<file path="config.mk">
export PLATFORM = asap7
export DESIGN_NAME = muldiv_seq
export DESIGN_NICKNAME = d
export VERILOG_FILES = /design/src/rtl/muldiv_seq.sv
export SDC_FILE = /design/constraint.sdc
export NUM_CORES = 1
export LEC_CHECK = 0
export BUFFER_PORTS_ARGS = -buffer_cell BUFx4_ASAP7_75t_R
export CORE_ASPECT_RATIO = 0.8
export CORE_MARGIN = 1.5
export CORE_UTILIZATION = 60
export CORNER = BC
export CTS_BUF_LIST = BUFx16f_ASAP7_75t_R
export DETAILED_ROUTE_END_ITERATION = 6
export HOLD_SLACK_MARGIN = 3.0
export MAX_ROUTING_LAYER = M5
export PLACE_DENSITY = 0.84
export SYNTH_ARGS = -nofsm -noshare
export SYNTH_HDL_FRONTEND = slang
export SYNTH_SLANG_ARGS = --single-unit
</file>
<file path="constraint.sdc">
# times in ps, capacitances in fF
create_clock -name clk -period 616 [get_ports clk]
set_input_delay 123.2 -clock clk [delete_from_list [all_inputs] [get_ports clk]]
set_output_delay 123.2 -clock clk [all_outputs]
set_load 10 [all_outputs]
</file>
<file path="src/rtl/muldiv_seq.sv">
// Multi-cycle MULT/MULTU/DIV/DIVU sequencer feeding the HILO full-write port.
// Shift-add multiply, restoring divide, sign fixup at the end; fixed latency.
module muldiv_seq #(
  parameter int ITER = 32
) (
  input  logic        clk,
  input  logic        resetn,
  input  logic        start,
  input  logic [1:0]  op,
  input  logic [31:0] src_a,
  input  logic [31:0] src_b,
  input  logic        flush,
  output logic        stall,
  output logic        busy,
  output logic        done,
  output logic [1:0]  hilo_mode,
  output logic [31:0] res_hi,
  output logic [31:0] res_lo
);

  typedef enum logic [2:0] {
    S_IDLE,
    S_PREP,
    S_CALC,
    S_FIX,
    S_DONE
  } state_e;

  state_e      state_q, state_d;
  logic [1:0]  op_q, op_d;
  logic [31:0] a_q, a_d;
  logic [31:0] b_q, b_d;
  logic [31:0] ma_q, ma_d;
  logic [63:0] acc_q, acc_d;
  logic [4:0]  cnt_q, cnt_d;
  logic        nq_q, nq_d;
  logic        nr_q, nr_d;
  logic        dz_q, dz_d;
  logic [31:0] res_hi_q, res_hi_d;
  logic [31:0] res_lo_q, res_lo_d;

  logic        is_div;
  logic        sgn;
  logic [31:0] mag_a;
  logic [31:0] mag_b;
  logic [32:0] mul_sum;
  logic [63:0] mul_next;
  logic        div_ge;
  logic [31:0] div_sub;
  logic [63:0] div_next;
  logic [63:0] prod_fix;
  logic [31:0] quo_fix;
  logic [31:0] rem_fix;

  assign is_div = op_q[1];
  assign sgn    = ~op_q[0];

  assign mag_a = (sgn && a_q[31]) ? -a_q : a_q;
  assign mag_b = (sgn && b_q[31]) ? -b_q : b_q;

  // One multiply step: conditionally add the multiplicand, shift right.
  assign mul_sum  = {1'b0, acc_q[63:32]}
                  + {1'b0, (acc_q[0] ? ma_q : 32'd0)};
  assign mul_next = {mul_sum, acc_q[31:1]};

  // One restoring-divide step on the shifted {rem,quo} pair.
  assign div_ge   = acc_q[63:31] >= {1'b0, b_q};
  assign div_sub  = acc_q[62:31] - b_q;
  assign div_next = div_ge ? {div_sub, acc_q[30:0], 1'b1}
                           : {acc_q[62:0], 1'b0};

  assign prod_fix = nq_q ? -acc_q : acc_q;
  assign quo_fix  = nq_q ? -acc_q[31:0] : acc_q[31:0];
  assign rem_fix  = nr_q ? -acc_q[63:32] : acc_q[63:32];

  // State register and datapath registers.
  always_ff @(posedge clk) begin
    if (!resetn) begin
      state_q  <= S_IDLE;
      op_q     <= 2'b00;
      a_q      <= 32'd0;
      b_q      <= 32'd0;
      ma_q     <= 32'd0;
      acc_q    <= 64'd0;
      cnt_q    <= 5'd0;
      nq_q     <= 1'b0;
      nr_q     <= 1'b0;
      dz_q     <= 1'b0;
      res_hi_q <= 32'd0;
      res_lo_q <= 32'd0;
    end else begin
      state_q  <= state_d;
      op_q     <= op_d;
      a_q      <= a_d;
      b_q      <= b_d;
      ma_q     <= ma_d;
      acc_q    <= acc_d;
      cnt_q    <= cnt_d;
      nq_q     <= nq_d;
      nr_q     <= nr_d;
      dz_q     <= dz_d;
      res_hi_q <= res_hi_d;
      res_lo_q <= res_lo_d;
    end
  end

  // Next-state and datapath update; flush overrides every busy state.
  always_comb begin
    state_d  = state_q;
    op_d     = op_q;
    a_d      = a_q;
    b_d      = b_q;
    ma_d     = ma_q;
    acc_d    = acc_q;
    cnt_d    = cnt_q;
    nq_d     = nq_q;
    nr_d     = nr_q;
    dz_d     = dz_q;
    res_hi_d = res_hi_q;
    res_lo_d = res_lo_q;
    unique case (state_q)
      S_IDLE: begin
        if (start && !flush) begin
          state_d = S_PREP;
          op_d    = op;
          a_d     = src_a;
          b_d     = src_b;
        end
      end
      S_PREP: begin
        ma_d    = mag_a;
        b_d     = mag_b;
        nq_d    = sgn & (a_q[31] ^ b_q[31]);
        nr_d    = sgn & a_q[31];
        dz_d    = is_div & (b_q == 32'd0);
        acc_d   = is_div ? {32'd0, mag_a} : {32'd0, mag_b};
        cnt_d   = 5'd0;
        state_d = S_CALC;
      end
      S_CALC: begin
        acc_d = is_div ? div_next : mul_next;
        cnt_d = cnt_q + 5'd1;
        if (cnt_q == 5'(ITER - 1)) begin
          state_d = S_FIX;
        end
      end
      S_FIX: begin
        if (!is_div) begin
          res_hi_d = prod_fix[63:32];
          res_lo_d = prod_fix[31:0];
        end else if (dz_q) begin
          res_hi_d = a_q;
          res_lo_d = 32'hFFFF_FFFF;
        end else begin
          res_hi_d = rem_fix;
          res_lo_d = quo_fix;
        end
        state_d = S_DONE;
      end
      S_DONE: begin
        state_d = S_IDLE;
      end
      default: begin
        state_d = S_IDLE;
      end
    endcase
    if (flush && state_q != S_IDLE) begin
      state_d  = S_IDLE;
      res_hi_d = res_hi_q;
      res_lo_d = res_lo_q;
    end
  end

  assign busy      = (state_q == S_PREP) || (state_q == S_CALC)
                  || (state_q == S_FIX);
  assign done      = (state_q == S_DONE);
  assign hilo_mode = {done, done};
  assign stall     = start | busy;
  assign res_hi    = res_hi_q;
  assign res_lo    = res_lo_q;

endmodule

</file>
<file path="asap7_excerpts/config.mk">
# From asap7/config.mk (excerpt)
# A value set with ?= is a default, which the design's own settings replace.
export DONT_USE_CELLS          = *x1p*_ASAP7* *xp*_ASAP7*
export DONT_USE_CELLS          += SDF* ICG*
export PLACE_DENSITY ?= 0.60
export MIN_ROUTING_LAYER       ?= M2
export MIN_CLK_ROUTING_LAYER   ?= M4
export MAX_ROUTING_LAYER       ?= M7
</file>
<file path="asap7_excerpts/tech.lef">
# From asap7/lef/asap7_tech_1x_201209.lef (excerpt)
LAYER M1
  TYPE ROUTING ;
  DIRECTION VERTICAL ;
  PITCH 0.036 ;
  WIDTH 0.018 ;
END M1
LAYER M2
  TYPE ROUTING ;
  DIRECTION HORIZONTAL ;
  WIDTH 0.018 ;
  PITCH 0.045 0.036 ;
END M2
LAYER M3
  TYPE ROUTING ;
  DIRECTION VERTICAL ;
  PITCH 0.036 ;
  WIDTH 0.018 ;
END M3
LAYER M4
  TYPE ROUTING ;
  DIRECTION HORIZONTAL ;
  PITCH 0.048 ;
  WIDTH 0.024 ;
END M4
LAYER M5
  TYPE ROUTING ;
  DIRECTION VERTICAL ;
  PITCH 0.048 ;
  WIDTH 0.024 ;
END M5
LAYER M6
  TYPE ROUTING ;
  DIRECTION HORIZONTAL ;
  PITCH 0.064 ;
  WIDTH 0.032 ;
END M6
LAYER M7
  TYPE ROUTING ;
  DIRECTION VERTICAL ;
  PITCH 0.064 ;
  WIDTH 0.032 ;
  TYPE ROUTING ;
  DIRECTION VERTICAL ;
END M7
# From asap7/lef/asap7sc7p5t_28_R_1x_220121a.lef (excerpt)
SITE asap7sc7p5t
  CLASS CORE ;
  SIZE 0.054 BY 0.270 ;
END asap7sc7p5t
</file>
<file path="asap7_excerpts/setRC.tcl">
# From asap7/setRC.tcl (excerpt)
# Resistance in kohm and capacitance in fF, per um of wire. Final timing uses extracted values instead.
set_layer_rc -layer M2 -resistance 4.62311E-02 -capacitance 1.84542E-01
set_layer_rc -layer M3 -resistance 3.63251E-02 -capacitance 1.53955E-01
set_layer_rc -layer M4 -resistance 2.03083E-02 -capacitance 1.89434E-01
set_layer_rc -layer M5 -resistance 1.93005E-02 -capacitance 1.71593E-01
set_layer_rc -layer M6 -resistance 1.18619E-02 -capacitance 1.76146E-01
set_layer_rc -layer M7 -resistance 1.25311E-02 -capacitance 1.47030E-01
set_wire_rc -signal -resistance 3.23151E-02 -capacitance 1.73323E-01
set_wire_rc -clock -resistance 5.13971E-02 -capacitance 1.44549E-01
</file>
<file path="asap7_excerpts/cells.lib">
/* Excerpt of the cell library that the flow read, with its values unchanged. It holds, for a
   selection of cell families, the type with the most total area after synthesis of the first run.
   It also covers part of the worst setup path after synthesis of the first run. Delay tables are
   given for some arcs of that path, cut to the rows and columns near its slews and loads. Where
   several tables fit an arc's edges, the slowest sets its delay; tables that set no delay on this
   path are left out. Further tables are examples, with their first few index points only. Units and
   nominal conditions, the same in each file, are given once. Everything else is left out. */
/* asap7/lib/NLDM/asap7sc7p5t_AO_RVT_FF_nldm_211120.lib.gz */
library (asap7sc7p5t_AO_RVT_FF_nldm_211120) {
  delay_model : table_lookup;
  capacitive_load_unit (1,ff);
  leakage_power_unit : "1pW";
  time_unit : "1ps";
  voltage_unit : "1V";
  nom_temperature : 0;
  nom_voltage : 0.77;
  operating_conditions (PVT_0P77V_0C) {
    process : 1;
    temperature : 0;
    voltage : 0.77;
  }
  lu_table_template (delay_template_7x7_x1) {
    variable_1 : input_net_transition;
    variable_2 : total_output_net_capacitance;
  }
  cell (AO21x1_ASAP7_75t_R) {
    area : 0.08748;
    leakage_power () {
      value : 82.0151;
    }
    pin (Y) {
      direction : output;
      function : "(A1 * A2) + (B)";
      timing () {
        related_pin : "A2";
        timing_sense : positive_unate;
        timing_type : combinational;
        cell_rise (delay_template_7x7_x1) {
          index_1 ("20, 40");
          index_2 ("0.72, 1.44");
          values ( \
            "15.9433, 18.2661", \
            "18.6427, 20.9522" \
          );
        }
      }
    }
    pin (A1) {
      direction : input;
      capacitance : 0.620008;
      rise_capacitance : 0.620008;
      fall_capacitance : 0.611597;
    }
    pin (A2) {
      direction : input;
      capacitance : 0.634173;
      rise_capacitance : 0.634173;
      fall_capacitance : 0.634001;
    }
    pin (B) {
      direction : input;
      capacitance : 0.634463;
      rise_capacitance : 0.626818;
      fall_capacitance : 0.634463;
    }
  }
}
/* asap7/lib/NLDM/asap7sc7p5t_INVBUF_RVT_FF_nldm_220122.lib.gz */
library (asap7sc7p5t_INVBUF_RVT_FF_nldm_211120) {
  lu_table_template (delay_template_7x7_x1) {
    variable_1 : input_net_transition;
    variable_2 : total_output_net_capacitance;
  }
  cell (BUFx3_ASAP7_75t_R) {
    area : 0.08748;
    pin (Y) {
      direction : output;
      function : "A";
      timing () {
        related_pin : "A";
        timing_sense : positive_unate;
        timing_type : combinational;
        cell_fall (delay_template_7x7_x1) {
          index_1 ("10, 20, 40");
          index_2 ("5.76, 11.52, 23.04");
          values ( \
            "18.1104, 22.91, 31.9999", \
            "21.196, 26.0084, 35.091", \
            "26.0286, 30.9357, 40.0614" \
          );
        }
      }
    }
    pin (A) {
      direction : input;
      capacitance : 0.693513;
      rise_capacitance : 0.693366;
      fall_capacitance : 0.693513;
    }
  }
}
/* asap7/lib/NLDM/asap7sc7p5t_OA_RVT_FF_nldm_211120.lib.gz */
library (asap7sc7p5t_OA_RVT_FF_nldm_211120) {
  lu_table_template (delay_template_7x7_x1) {
    variable_1 : input_net_transition;
    variable_2 : total_output_net_capacitance;
  }
  cell (OA211x2_ASAP7_75t_R) {
    area : 0.11664;
    leakage_power () {
      value : 109.87;
    }
    pin (Y) {
      direction : output;
      function : "(A1 * B * C) + (A2 * B * C)";
    }
    pin (A1) {
      direction : input;
      capacitance : 0.541166;
      rise_capacitance : 0.536639;
      fall_capacitance : 0.541166;
    }
    pin (A2) {
      direction : input;
      capacitance : 0.570419;
      rise_capacitance : 0.570067;
      fall_capacitance : 0.570419;
    }
    pin (B) {
      direction : input;
      capacitance : 0.437017;
      rise_capacitance : 0.437017;
      fall_capacitance : 0.430291;
    }
    pin (C) {
      direction : input;
      capacitance : 0.447261;
      rise_capacitance : 0.447261;
      fall_capacitance : 0.439142;
    }
  }
  cell (OAI21x1_ASAP7_75t_R) {
    area : 0.11664;
    pin (Y) {
      direction : output;
      function : "(!A1 * !A2) + (!B)";
      timing () {
        related_pin : "A1";
        timing_sense : negative_unate;
        timing_type : combinational;
        cell_rise (delay_template_7x7_x1) {
          index_1 ("10, 20, 40");
          index_2 ("1.44, 2.88");
          values ( \
            "11.0154, 14.7337", \
            "13.9745, 17.9575", \
            "18.0923, 23.2044" \
          );
        }
      }
    }
    pin (A1) {
      direction : input;
      capacitance : 1.23921;
      rise_capacitance : 1.23921;
      fall_capacitance : 1.22492;
    }
    pin (A2) {
      direction : input;
      capacitance : 1.07892;
      rise_capacitance : 1.07761;
      fall_capacitance : 1.07892;
    }
    pin (B) {
      direction : input;
      capacitance : 1.37889;
      rise_capacitance : 1.37827;
      fall_capacitance : 1.37889;
    }
  }
}
/* asap7/lib/NLDM/asap7sc7p5t_SIMPLE_RVT_FF_nldm_211120.lib.gz */
library (asap7sc7p5t_SIMPLE_RVT_FF_nldm_250407) {
  lu_table_template (delay_template_7x7) {
    variable_1 : input_net_transition;
    variable_2 : total_output_net_capacitance;
  }
  power_lut_template (power_template_7x7) {
    variable_1 : input_transition_time;
    variable_2 : total_output_net_capacitance;
  }
  cell (FAx1_ASAP7_75t_R) {
    area : 0.20412;
    pin (CON) {
      direction : output;
      function : "(!A * !B) + (!A * !CI) + (!B * !CI)";
      timing () {
        related_pin : "CI";
        timing_sense : negative_unate;
        timing_type : combinational;
        when : "(!A * B)";
        cell_rise (delay_template_7x7) {
          index_1 ("5, 10");
          index_2 ("2.88, 5.76, 11.52");
          values ( \
            "24.9282, 39.8634, 69.5852", \
            "26.4331, 41.4159, 71.1427" \
          );
        }
      }
    }
    pin (SN) {
      direction : output;
      function : "(A * B * !CI) + (A * !B * CI) + (!A * B * CI) + (!A * !B * !CI)";
    }
    pin (A) {
      direction : input;
      capacitance : 2.04328;
      rise_capacitance : 2.04328;
      fall_capacitance : 2.0414;
    }
    pin (B) {
      direction : input;
      capacitance : 2.24198;
      rise_capacitance : 2.23871;
      fall_capacitance : 2.24198;
    }
    pin (CI) {
      direction : input;
      capacitance : 1.65129;
      rise_capacitance : 1.64904;
      fall_capacitance : 1.65129;
    }
  }
  cell (OR2x2_ASAP7_75t_R) {
    area : 0.08748;
    pin (Y) {
      direction : output;
      function : "(A) + (B)";
      timing () {
        related_pin : "B";
        timing_sense : positive_unate;
        timing_type : combinational;
        cell_fall (delay_template_7x7) {
          index_1 ("10, 20, 40");
          index_2 ("1.44, 2.88");
          values ( \
            "17.7157, 20.1673", \
            "20.7449, 23.1828", \
            "25.3558, 27.8826" \
          );
        }
      }
    }
    pin (A) {
      direction : input;
      capacitance : 0.574119;
      rise_capacitance : 0.561511;
      fall_capacitance : 0.574119;
    }
    pin (B) {
      direction : input;
      capacitance : 0.572042;
      rise_capacitance : 0.572042;
      fall_capacitance : 0.571471;
    }
  }
  cell (XNOR2x2_ASAP7_75t_R) {
    area : 0.16038;
    cell_leakage_power : 154.365;
    leakage_power () {
      value : 154.365;
    }
    pin (Y) {
      direction : output;
      function : "(A * B) + (!A * !B)";
      internal_power () {
        related_pin : "B";
        rise_power (power_template_7x7) {
          index_1 ("5, 10");
          index_2 ("1.44, 2.88, 5.76");
          values ( \
            "1.28126, 1.30148, 1.31864", \
            "1.26902, 1.28803, 1.30624" \
          );
        }
      }
    }
    pin (A) {
      direction : input;
      capacitance : 1.08224;
      rise_capacitance : 1.07583;
      fall_capacitance : 1.08224;
    }
    pin (B) {
      direction : input;
      capacitance : 1.01434;
      rise_capacitance : 1.01434;
      fall_capacitance : 0.918217;
    }
  }
}
/* asap7/lib/NLDM/asap7sc7p5t_SEQ_RVT_FF_nldm_220123.lib */
library (asap7sc7p5t_SEQ_RVT_FF_nldm_220123) {
  lu_table_template (delay_template_7x7) {
    variable_1 : input_net_transition;
    variable_2 : total_output_net_capacitance;
  }
  power_lut_template (passive_power_template_7x1) {
    variable_1 : input_transition_time;
  }
  cell (DFFHQNx1_ASAP7_75t_R) {
    area : 0.2916;
    leakage_power () {
      value : 150.698;
    }
    pin (QN) {
      direction : output;
      function : "IQN";
      timing () {
        related_pin : "CLK";
        timing_sense : non_unate;
        timing_type : rising_edge;
        cell_fall (delay_template_7x7) {
          index_1 ("5, 10");
          index_2 ("0.72, 1.44");
          values ( \
            "32.221, 35.789", \
            "33.746, 37.3171" \
          );
        }
      }
    }
    pin (CLK) {
      direction : input;
      capacitance : 0.52201;
      rise_capacitance : 0.517449;
      fall_capacitance : 0.52201;
      internal_power () {
        when : "(!D * !QN)";
        fall_power (passive_power_template_7x1) {
          index_1 ("5, 10");
          values ( \
            "0.729938, 0.724046" \
          );
        }
      }
    }
    pin (D) {
      direction : input;
      capacitance : 0.62135;
      rise_capacitance : 0.62135;
      fall_capacitance : 0.619256;
    }
    ff (IQN,IQNN) {
      clocked_on : "CLK";
      next_state : "!D";
    }
  }
}
</file>
# After elaboration in Yosys (flattened, before gate mapping)
# Cells that the tools add are included.
# W data, S select, Z words.
# totals
regBits	237
latchBits	0
ramBits	0
rom_bits	0
inputBits	70
output_inout_bits	69
wordCells	73
memories	0
# classes
add_sub_neg	8
n_mul	0
div_mod_pow	0
order_cmp	1
n_eq_ne	7
n_shift	0
mux	20
bitwise	8
n_reduce_logical	17
# op_table
cell	n
$mux W32	11
$mux W64	3
$neg A32 Y32	4
$pmux W64 S2	1
$neg A64 Y64	1
$pmux W32 S2	1
$add A32 B32 Y33	1
$ge A33 B32 Y1	1
$logic_not A32 Y1	1
$sub A32 B32 Y32	1
$pmux W3 S4	1
$pmux W5 S2	1
$reduce_and A2 Y1	4
$eq A3 B2 Y1 const B	2
$mux W3	2
$add A5 B1 Y5 const B	1
$eq A5 B5 Y1 const B	1
$logic_and A1 B1 Y1	4
$ne A2 B2 Y1 const B	2
$reduce_bool A2 Y1	2
$and A1 B1 Y1	3
$eq A3 B1 Y1 const B	1
$eq A3 B3 Y1 const B	1
$logic_not A3 Y1	1
other kinds (7)	10

# Logic depth before layout (Yosys ltp)
# Gate-level depths: netlist of the first run.
# depth
word_depth	5
depth_mapped	19
mapped_depth_nobuf	12

# Worst setup path after synthesis of the first run
# OpenSTA, ideal clock, no wires.
# synth_path
path_type	register to register
startpoint	register acc_q[0]
endpoint	register acc_q[61]
setup_time_ps	15.4
arrival_ps	421.5
required_time_ps	600.6
slack_ps	179.1
stages_incl_launch_ff	20
path_buffers	7
period_less_slack_ps	436.9
cell_sequence	DFFHQNx1 -> BUFx3 -> BUFx3 -> BUFx3 -> BUFx3 -> BUFx3 -> BUFx2 -> BUFx2 -> OR2x2 -> FAx1 -> INVx1 -> OR4x1 -> OA21x2 -> AO31x2 -> AO21x1 -> OAI21x1 -> AO21x1 -> XNOR2x2 -> NAND2x1 -> AO32x1
# synth_via
elab_chain_len	4
# synth_rtl
item	line_no	text
start: declaration	34	logic [63:0] acc_q, acc_d;
start signal: assignment	84	acc_q <= 64'd0;
start signal: assignment	97	acc_q <= acc_d;
$mux W32	63	+ {1'b0, (acc_q[0] ? ma_q : 32'd0)};
$add A32 B32 Y33	63	
$mux W64	141	acc_d = is_div ? div_next : mul_next;
$pmux W64 S2	121	unique case (state_q)
# No other way between the ends.
# A chain may end at the register's enable or synchronous reset.

# Worst setup path in the final report of the first run
# layout_path
startpoint	register acc_q[41]
endpoint	register acc_q[32]
# layout_via
elab_chain_len	4
# layout_rtl
item	line_no	text
$ge A33 B32 Y1	67	assign div_ge = acc_q[63:31] >= {1'b0, b_q};
$mux W64	69	assign div_next = div_ge ? {div_sub, acc_q[30:0], 1'b1}
$mux W64	141	
$pmux W64 S2	121	
# No other way between the ends.

# Use of the excerpt's cells after synthesis of the first run
# synth_cells_by_type
cell_type	n	total_area_um2
DFFHQNx1	237	69.109
XNOR2x2	218	34.963
AO21x1	319	27.906
OA211x2	180	20.995
OR2x2	65	5.686
OAI21x1	42	4.899
BUFx3	30	2.624
FAx1	2	0.408
other types (43)	1632	153.338
all cells	2725	319.929

# Worst setup path after synthesis of the first run, arc by arc
# OpenSTA, ideal clock, no wires.
# synth_launch
path_type	register to register
launch_clk_at_ps	0.0
# synth_path_arcs
cell_type	arc	edge_in_out	in_slew_ps	load_cap_fF	arc_delay_ps
DFFHQNx1	CLK to QN	rise to fall	0.0	0.69	30.6
BUFx3	A to Y	fall to fall	12.7	6.20	19.3
BUFx3	A to Y	fall to fall	13.5	7.57	20.7
BUFx3	A to Y	fall to fall	15.7	7.71	21.5
BUFx3	A to Y	fall to fall	16.0	8.74	22.5
BUFx3	A to Y	fall to fall	17.6	7.53	21.9
BUFx2	A to Y	fall to fall	15.8	9.54	27.4
BUFx2	A to Y	fall to fall	26.5	7.58	28.0
OR2x2	B to Y	fall to fall	22.0	1.65	21.6
FAx1	CI to CON	fall to rise	8.8	3.06	27.0
INVx1	A to Y	rise to fall	52.9	1.28	13.2
OR4x1	D to Y	fall to fall	17.0	0.63	27.0
OA21x2	B to Y	fall to fall	9.9	2.23	15.3
AO31x2	A3 to Y	fall to fall	10.0	4.29	20.3
AO21x1	A1 to Y	fall to fall	13.6	2.93	22.9
OAI21x1	A1 to Y	fall to rise	17.5	2.28	15.5
AO21x1	A2 to Y	rise to rise	20.9	1.01	17.0
XNOR2x2	B to Y	rise to fall	9.8	1.08	25.1
NAND2x1	B to Y	fall to rise	7.7	0.49	6.4
AO32x1	B1 to Y	rise to rise	11.8	0.62	18.4
# synth_path_end
arrival_ps	421.5
required_time_ps	600.6
slack_ps	179.1

==> load_flow_metrics.sql, run 1 <==
INSERT INTO impl_metrics (metric_group, metric, value, unit) VALUES
('run_status', 'status', 'finished clean', ''),
('timing', 'worst-slew-pin-transition', '238', 'ps'),
('drt', 'drc', '0', ''),
('timing', 'grt_setup_unrepaired', 'no', ''),
('placed_design', 'preCtsSetupSlack', '183', 'ps'),
('drt', 'wirelength', '9.26', 'mm'),
('layout', 'area_of_combinational_cells_with_multiple_inputs', '223', 'µm²'),
('pwr', 'vdd_ir_drop_max', '3780', 'µV'),
('clocking', 'worst_setup_hold_path_clk_slew', '17', 'ps'),
('clocking', 'cts-root-buf', 'BUFx16f', ''),
('min_path', 'hp-class', 'flip-flop to flip-flop', ''),
('global_routing', 'grt_most_used_layer', 'M2', ''),
('synthesis', 'postSynthNetCount', '2797', ''),
('placed_design', 'place.detailed.hpwl', '6.94', 'mm'),
('layout', 'sequential_cell_area', '69.2', 'µm²'),
('clocking', 'tritoncts', 'done', ''),
('clocking', 'clock_latency', '60', 'ps'),
('pwr', 'sw_share', '0.336', ''),
('timing', 'fmaxAchievable', '2240', 'MHz'),
('synthesis', 'yosys_register_bits', '237', ''),
('clocking', 'cts_hold_repair.buffers', '0', ''),
('drt', 'drt-initial-drc-count', '937', ''),
('floorplan', 'core_region_area', '529', 'µm²'),
('placed_design', 'placement.io_buffers', '138', ''),
('pwr', 'power_report.internal_total', '1170', 'µW'),
('floorplan', 'core.rowCount', '76', ''),
('critical_path', 'cp_most_frequent_cell', 'OA211x2', ''),
('timing', 'fin_crit_share', '0.723', ''),
('floorplan', 'initial_utilization', '0.605', ''),
('synthesis', 'postSynth.topFlopCell', 'DFFHQNx1', ''),
('synthesis', 'synth.yosys.seq_area_share', '0.216', ''),
('timing', 'worst_slack', '170', 'ps'),
('global_routing', 'm4_usage', '0.0791', ''),
('critical_path', 'worstPathRequired', '663', 'ps'),
('critical_path', 'crit_fanout', '26', ''),
('timing', 'clock_skews', '7.69', 'ps'),
('timing', 'maxSlewHeadroom', '0.256', ''),
('layout', 'area_growth', '2.49', '%'),
('run', 'max_cap_violations', '0', ''),
('floorplan', 'floorplan.io_pins', '139', ''),
('layout', 'layout.filler_cells', '2661', ''),
('global_routing', 'global_route_wire_length_before_repair', '13.4', 'mm'),
('critical_path', 'arrival', '493', 'ps'),
('synthesis', 'synthArstFlopShare', '0', ''),
('timing', 'timing.final.hold_violations', '0', ''),
('drt', 'num_vias', '26700', ''),
('clocking', 'cts-buffers-inserted', '14', ''),
('drt', 'drt_pre_antenna_iters', '4', ''),
('timing', 'finalCriticalPeriod', '446', 'ps'),
('clocking', 'clock_tree.htree_level_count', '1', ''),
('critical_path', 'worstSetupPathType', 'flip-flop to flip-flop', ''),
('timing', 'total_neg_setup_slack', '0', 'ps'),
('clocking', 'postCtsResizedCells', '0', ''),
('global_routing', 'grt.overflow.total', '0', ''),
('global_routing', 'track_usage', '0.202', ''),
('pwr', 'power_per_cell_area', '5400', 'mW/mm²'),
('drt', 'ant_nets', '0', ''),
('drt', 'detail_route.vias_per_cell', '9.39', ''),
('synthesis', 'syn-mean-instance-area', '0.117', 'µm²'),
('floorplan', 'y_dimension_of_the_die', '23.7', 'µm'),
('clocking', 'post-cts-setup-buffers', '0', ''),
('drt', 'wire_per_inst', '3.26', 'µm'),
('synthesis', 'post_synth_instance_area', '320', 'µm²'),
('layout', 'drive_above_1_share', '0.416', ''),
('placed_design', 'globalplace.congestion', '0.827', ''),
('pwr', 'leakagePower', '0.248', 'µW'),
('pwr', 'clock_power_share', '0.274', ''),
('clocking', 'clock_sinks', '237', ''),
('clocking', 'cts_max_path_buffers', '3', ''),
('critical_path', 'cp_slowest_stage_delay', '82', 'ps'),
('synthesis', 'synth.yosys.warnings', '1', '');
per-stage QoR:
stage | cells | total power [µW] | area [µm²] | hold slack, ps | utilization
floorplan | 2725 | 1200 | 320 | 39.0 | -
global placement | 2818 | 1280 | 322 | 40.3 | 0.609
detailed placement | 2818 | 1290 | 322 | 40.1 | 0.609
CTS | 2842 | 1750 | 328 | 40.8 | 0.620
global route | 2842 | 1790 | 328 | 41.8 | 0.620
finish | 2842 | 1770 | 328 | 40.4 | 0.620
worst max-delay path: cells and delay by family, from the launching register on:
kind | cells | cell delay, ps
AO/OA/AOI/OAI | 5 | 137
buffers and inverters | 2 | 73
AND/OR/NAND/NOR | 4 | 129
flip-flops | 1 | 82
layout make-up:
class                           count  area share
Multi-Input combinational cell   2041       0.680
Clock buffer                       17      0.0166
Tap cell                          191      0.0170
Clock inverter                      7     0.00142
Timing Repair Buffer              157      0.0484
Sequential cell                   237       0.211
Inverter                          192      0.0261
power groups by stage:
stage          Combinational (µW)  Clock (µW)  Sequential [µW]
2_1_floorplan                 552           0              653
6_report                      612         485              674
4_1_cts                       597         479              673
3_5_place_dp                  595           0              691
5_1_grt                       620         495              674
3_3_place_gp                  589           0              691
metal layers:
metal	part of all wire	wire length, µm
M5	0.032	296
M7	0	0
M6	0	0
M2	0.32	2960
M4	0.20	1890
M3	0.44	4120
Yosys cell counts, types with 3 or more instances:
cell      instances
AND2x2          201
AND3x1          124
AND4x1           54
AND5x1           26
AND5x2            5
AO211x2           4
AO21x1          319
AO221x1          34
AO222x2           3
AO22x1           17
AO31x2            3
AO32x1           49
AOI211x1         17
AOI21x1          30
BUFx2           215
BUFx3            30
BUFx4f            6
BUFx6f            3
DFFHQNx1        237
INVx1           185
INVx2             5
MAJx2            36
NAND2x1         159
NAND3x1           4
NOR2x1          110
NOR3x1            6
OA211x2         180
OA21x2          129
OA22x2           11
OA31x2            5
OAI21x1          42
OAI22x1          14
OR2x2            65
OR3x1            85
OR4x1            21
OR5x1             9
XNOR2x1           5
XNOR2x2         218
XOR2x2           41
kinds of logic (layout without fill, tap and decap cells):
family	after synthesis	after routing	share of synthesized area
adder cells (fa/ha/maj)	38	38	0.0160
AO/OA/AOI/OAI	865	865	0.296
XOR/XNOR	264	264	0.133
AND/OR/NAND/NOR	874	874	0.252
buffers and inverters	447	373	0.0877
flip-flops	237	237	0.216
flip-flops by register name, summed over array words and instances (netlist names):
name and count:
state_q 3, dz_q 1, b_q 32, nq_q 1, op_q 2, res_lo 32, cnt_q 5, acc_q 64
ma_q 32, a_q 32, nr_q 1, res_hi 32
final timing paths:
| kind | slack [ps] | cells after the start | startpoint | endpoint |
|---|---|---|---|---|
| hold / removal | 40 | 1 | res_hi[26] | res_hi[26] |
| hold reg to reg | 40 | 1 | res_hi[26] | res_hi[26] |
| setup / recovery | 170 | 11 | acc_q[41] | acc_q[32] |
| setup reg to reg | 170 | 11 | acc_q[41] | acc_q[32] |
Power figures use the tool's default switching activity.
==> run 2: changes to the inputs <==
- clock period: 616 -> 420 ps (I/O delays scaled with it)
==> load_flow_metrics.sql, run 2 (synthesis results as in run 1) <==
INSERT INTO impl_metrics (metric_group, metric, value, unit) VALUES
('timing', 'grt_setup_unrepaired', 'no', ''),
('clocking', 'cts_hold_repair.buffers', '0', ''),
('critical_path', 'crit_path_end_kind', 'flip-flop', ''),
('floorplan', 'die_area', '682', 'µm²'),
('timing', 'total_neg_setup_slack', '0', 'ps'),
('layout', 'area_growth', '4.59', '%'),
('timing', 'worst-slew-pin-transition', '226', 'ps'),
('clocking', 'postCtsResizedCells', '0', ''),
('global_routing', 'track_usage', '0.198', ''),
('clocking', 'worst_setup_hold_path_clk_slew', '18', 'ps'),
('placed_design', 'globalplace.congestion', '0.762', ''),
('min_path', 'hp-class', 'flip-flop to flip-flop', ''),
('floorplan', 'core_region_area', '529', 'µm²'),
('layout', 'mostFrequentLayoutCells', 'AO21x1, DFFHQNx1, XNOR2x2', ''),
('floorplan', 'core.rowCount', '76', ''),
('drt', 'drt-initial-drc-count', '808', ''),
('critical_path', 'crit_path_start_kind', 'flip-flop', ''),
('global_routing', 'grt_start_max_net_pins', '84', ''),
('pwr', 'power_per_cell_area', '7650', 'mW/mm²'),
('clocking', 'post-cts-setup-buffers', '0', ''),
('global_routing', 'grt.overflow.total', '0', ''),
('placed_design', 'placement.io_buffers', '138', ''),
('pwr', 'leakagePower', '0.258', 'µW'),
('critical_path', 'worstPathRequired', '472', 'ps'),
('drt', 'drt_pre_antenna_iters', '6', ''),
('global_routing', 'grt_pass1_vias', '22700', ''),
('pwr', 'comb_power_share', '0.358', ''),
('pwr', 'vdd_ir_drop_max', '5030', 'µV'),
('min_path', 'min_delay_path_depth', '1', ''),
('timing', 'finalCriticalPeriod', '394', 'ps'),
('clocking', 'clock_sinks', '237', ''),
('pwr', 'total_net_switching_power', '868', 'µW'),
('clocking', 'cts-root-buf', 'BUFx16f', ''),
('clocking', 'clock_latency', '59', 'ps'),
('critical_path', 'crit_fanout', '73', ''),
('drt', 'ant_nets', '0', ''),
('placed_design', 'place.detailed.hpwl', '7.04', 'mm'),
('clocking', 'cts-buffers-inserted', '14', ''),
('critical_path', 'cp_slowest_stage_delay', '69', 'ps'),
('layout', 'largest_register_ffs', '64', ''),
('pwr', 'seq_power_share', '0.381', ''),
('layout', 'drive_above_1_share', '0.432', ''),
('floorplan', 'floorplan.io_pins', '139', ''),
('run_status', 'status', 'finished clean', ''),
('critical_path', 'timing.reg2reg.worst_path_depth', '11', ''),
('timing', 'maxSlewHeadroom', '0.293', ''),
('critical_path', 'cp_most_frequent_cell', 'OA211x2', ''),
('clocking', 'tritoncts', 'done', ''),
('global_routing', 'global_route_wire_length_before_repair', '13.2', 'mm'),
('clocking', 'cts_max_path_buffers', '3', ''),
('critical_path', 'timing.critical_path.max_delay_family', 'compound AO/OA/AOI/OAI gates', ''),
('critical_path', 'arrival', '447', 'ps'),
('drt', 'wirelength', '9.10', 'mm'),
('drt', 'detail_route.vias_per_cell', '9.25', ''),
('layout', 'most_common_cell_after_layout_fill_and_taps_aside', 'AO21x1', ''),
('critical_path', 'worstSetupPathType', 'flip-flop to flip-flop', ''),
('drt', 'wire_per_inst', '3.12', 'µm'),
('timing', 'fin_crit_share', '0.939', ''),
('critical_path', 'cell_chain_of_the_critical_path', 'BUFx6f, AOI21x1, OR3x1, AND3x1, OA31x2, OA211x2, AO21x1, NOR2x1, OR4x1, AO32x1, OA211x2', ''),
('pwr', 'power_report.internal_total', '1690', 'µW'),
('floorplan', 'y_dimension_of_the_die', '23.7', 'µm'),
('drt', 'num_vias', '27000', ''),
('pwr', 'clock_power_share', '0.261', ''),
('floorplan', 'initial_utilization', '0.605', ''),
('drt', 'drc', '0', ''),
('timing', 'hold_ws', '41.4', 'ps'),
('timing', 'clock_skews', '8.08', 'ps'),
('timing', 'final_slew_violations', '0', ''),
('critical_path', 'crit_buf_inv', '1', ''),
('pwr', 'sw_share', '0.339', ''),
('layout', 'finish.net_count', '2791', ''),
('critical_path', 'critical_path.slowest_cell', 'DFFHQNx2', ''),
('layout', 'num_antenna_cells', '0', ''),
('timing', 'finalSetupViolations', '0', ''),
('critical_path', 'timing.critical_path.depth', '11', ''),
('floorplan', 'dieWidth', '28.8', 'µm'),
('timing', 'fmaxAchievable', '2540', 'MHz'),
('run', 'max_cap_violations', '0', ''),
('timing', 'timing.final.hold_violations', '0', ''),
('clocking', 'clock_tree.htree_level_count', '1', ''),
('layout', 'regMostFlops', 'acc_q', '');
-- run 2: through the flow --
| stage | util | std cells | power, µW | instance area [µm²] | setup slack (ps) |
|---|---|---|---|---|---|
| after global routing | 0.633 | 2918 | 2600 | 335 | 37.0 |
| after detailed placement | 0.622 | 2894 | 1890 | 329 | 54.4 |
| after floorplan | - | 2725 | 1770 | 320 | 1.72 |
| after global placement | 0.622 | 2894 | 1890 | 329 | 58.1 |
| after CTS | 0.633 | 2918 | 2530 | 335 | 56.8 |
| final | 0.633 | 2918 | 2560 | 335 | 25.7 |
-- run 2: per-layer routing --
metal	vias up	part of all wire	GRT usage	wire length, µm
M4	256	0.18	0.0589	1620
M7	-	0	-	0
M6	0	0	-	0
M2	14400	0.34	0.362	3050
M5	0	0.028	0.0256	253
M3	2738	0.46	0.295	4180
M1	9551	-	-	-
-- run 2: area by class of cell --
type / count / area, µm²
clock buffer: 15 / 4.81
clock inverter: 9 / 0.816
fill: 2658 / 194
inverter: 192 / 8.54
multi-input combinational: 2041 / 223
sequential: 237 / 69.2
tap: 191 / 5.57
timing repair buffer: 233 / 22.9
-- run 2: path summary, 6_finish.rpt --
check                                 from          to  slack, ps
worst max register to register    acc_q[0]   acc_q[59]         26
worst min register to register  res_hi[11]  res_hi[11]         41
worst max-delay path              acc_q[0]   acc_q[59]         26
worst min-delay path            res_hi[11]  res_hi[11]         41
-- run 2: power groups by stage --
stage               Sequential, µW  Clock, µW  Combinational [µW]
floorplan                      958          0                 810
global placement              1000          0                 884
detailed placement            1000          0                 891
CTS                            976        663                 894
global route                   977        688                 932
finish                         977        668                 916
==> run 3: changes to the inputs <==
- ABC_CLOCK_PERIOD_IN_PS: default -> 420
- RECOVER_POWER: default -> 100
==> load_flow_metrics.sql, run 3 (synthesis results as in run 1) <==
INSERT INTO impl_metrics (metric_group, metric, value, unit) VALUES
('placed_design', 'placement.io_buffers', '138', ''),
('clocking', 'tritoncts', 'done', ''),
('pwr', 'vdd_ir_drop_max', '5050', 'µV'),
('timing', 'fmaxAchievable', '2500', 'MHz'),
('timing', 'timing.final.hold_violations', '0', ''),
('layout', 'largest_register_ffs', '64', ''),
('floorplan', 'dieWidth', '28.8', 'µm'),
('layout', 'mostFrequentLayoutCells', 'AO21x1, DFFHQNx1, XNOR2x2', ''),
('layout', 'regMostFlops', 'acc_q', ''),
('timing', 'finalSetupViolations', '0', ''),
('critical_path', 'crit_path_end_kind', 'flip-flop', ''),
('placed_design', 'place.detailed.hpwl', '7.04', 'mm'),
('layout', 'final_cell_count_no_fill', '2918', ''),
('floorplan', 'core.rowCount', '76', ''),
('floorplan', 'y_dimension_of_the_die', '23.7', 'µm'),
('min_path', 'hp-class', 'flip-flop to flip-flop', ''),
('critical_path', 'worstSetupPathType', 'flip-flop to flip-flop', ''),
('drt', 'num_vias', '26900', ''),
('critical_path', 'crit_fanout', '8', ''),
('critical_path', 'cp_slowest_stage_delay', '71', 'ps'),
('global_routing', 'grt.overflow.total', '0', ''),
('timing', 'total_neg_setup_slack', '0', 'ps'),
('clocking', 'cts_max_path_buffers', '3', ''),
('floorplan', 'floorplan.io_pins', '139', ''),
('layout', 'drive_above_1_share', '0.429', ''),
('drt', 'wire_per_inst', '3.12', 'µm'),
('drt', 'drt-initial-drc-count', '860', ''),
('critical_path', 'arrival', '453', 'ps'),
('placed_design', 'dp_cells', '2894', ''),
('timing', 'fin_crit_share', '0.953', ''),
('drt', 'wirelength', '9.10', 'mm'),
('drt', 'ant_nets', '0', ''),
('timing', 'finalCriticalPeriod', '400', 'ps'),
('timing', 'final_slew_violations', '48', ''),
('clocking', 'cts_hold_repair.buffers', '0', ''),
('layout', 'most_common_cell_after_layout_fill_and_taps_aside', 'AO21x1', ''),
('clocking', 'postCtsResizedCells', '0', ''),
('pwr', 'power_per_cell_area', '7700', 'mW/mm²'),
('critical_path', 'critical_path.slowest_cell', 'DFFHQNx1', ''),
('clocking', 'worst_setup_hold_path_clk_slew', '16', 'ps'),
('run_status', 'status', 'finished with violations', ''),
('drt', 'drc', '0', ''),
('critical_path', 'cp_most_frequent_cell', 'AO21x1', ''),
('floorplan', 'initial_utilization', '0.605', ''),
('critical_path', 'crit_path_start_kind', 'flip-flop', ''),
('clocking', 'cts-buffers-inserted', '14', ''),
('timing', 'grt_setup_unrepaired', 'no', ''),
('global_routing', 'track_usage', '0.198', ''),
('critical_path', 'cell_chain_of_the_critical_path', 'AND5x1, AND3x4, AND3x1, AND5x2, AND4x1, AO21x1, OA21x2, XNOR2x2, AO21x1, OA211x2', ''),
('critical_path', 'timing.critical_path.max_delay_family', 'simple AND/OR/NAND/NOR gates', ''),
('global_routing', 'grt_start_max_net_pins', '84', ''),
('timing', 'maxSlewHeadroom', '-0.0460', ''),
('clocking', 'cts-root-buf', 'BUFx16f', ''),
('floorplan', 'core_region_area', '529', 'µm²'),
('clocking', 'clock_sinks', '237', ''),
('layout', 'area_growth', '3.70', '%'),
('run_status', 'failing_checks', 'max-capacitance violations, max-slew violations', ''),
('timing', 'clock_skews', '7.52', 'ps'),
('clocking', 'clock_latency', '58', 'ps'),
('global_routing', 'global_route_wire_length_before_repair', '13.2', 'mm'),
('pwr', 'leakagePower', '0.254', 'µW'),
('placed_design', 'globalplace.congestion', '0.762', ''),
('timing', 'worst-slew-pin-transition', '335', 'ps'),
('run', 'max_cap_violations', '2', ''),
('drt', 'detail_route.vias_per_cell', '9.23', ''),
('drt', 'drt_pre_antenna_iters', '4', ''),
('layout', 'num_antenna_cells', '0', ''),
('global_routing', 'grt_pass1_vias', '22700', ''),
('clocking', 'post-cts-setup-buffers', '0', ''),
('layout', 'finish.net_count', '2791', ''),
('critical_path', 'worstPathRequired', '473', 'ps'),
('clocking', 'clock_tree.htree_level_count', '1', ''),
('floorplan', 'die_area', '682', 'µm²'),
('critical_path', 'crit_buf_inv', '0', '');
run 3: changes by cell type in the layout (fill, tap and decap cells not counted), moves of 2 or more:
cell,delta
BUFx2,+87
BUFx3,-16
BUFx6f,-2
BUFx4,-69
AND3x1,+2
run 3: metal layers:
layer | GRT usage | vias up | routed length [µm]
M7 | - | - | 0
M2 | 0.362 | 14300 | 3030
M5 | 0.0256 | 0 | 251
M6 | - | 0 | 0
M3 | 0.295 | 2826 | 4170
M4 | 0.0589 | 257 | 1640
M1 | - | 9550 | -
run 3: final cells by class:
type / count / area [µm²]
tap: 191 / 5.57
fill: 2713 / 197
clock inverter: 9 / 0.816
clock buffer: 15 / 4.81
multi-input combinational: 2041 / 222
timing repair buffer: 233 / 20.5
sequential: 237 / 69.1
inverter: 192 / 8.51
run 3: stage by stage:
| stage | power [µW] | cell area, µm² | hold WS, ps | utilization | setup slack [ps] |
|---|---|---|---|---|---|
| 2_1_floorplan | 1770 | 320 | 39.0 | - | 1.72 |
| 3_3_place_gp | 1890 | 329 | 40.5 | 0.622 | 58.1 |
| 3_5_place_dp | 1890 | 329 | 41.1 | 0.622 | 54.4 |
| 4_1_cts | 2530 | 335 | 41.5 | 0.633 | 56.8 |
| 5_1_grt | 2590 | 332 | 42.9 | 0.628 | 18.6 |
| 6_report | 2560 | 332 | 41.5 | 0.628 | 19.9 |
run 3: path summary, 6_finish.rpt:
kind	from	to	slack [ps]	cells past startpoint
worst max-delay path	acc_q[1]	res_hi[29]	20	10
worst min-delay path	res_hi[17]	res_hi[17]	41	1
worst max register to register	acc_q[1]	res_hi[29]	20	10
worst min register to register	res_hi[17]	res_hi[17]	41	1
run 3: where the power goes:
part	leakage [µW]	internal (µW)	switching, µW
combinational	0.209	453	460
sequential	0.0390	899	76.8
clock	0.00532	337	330
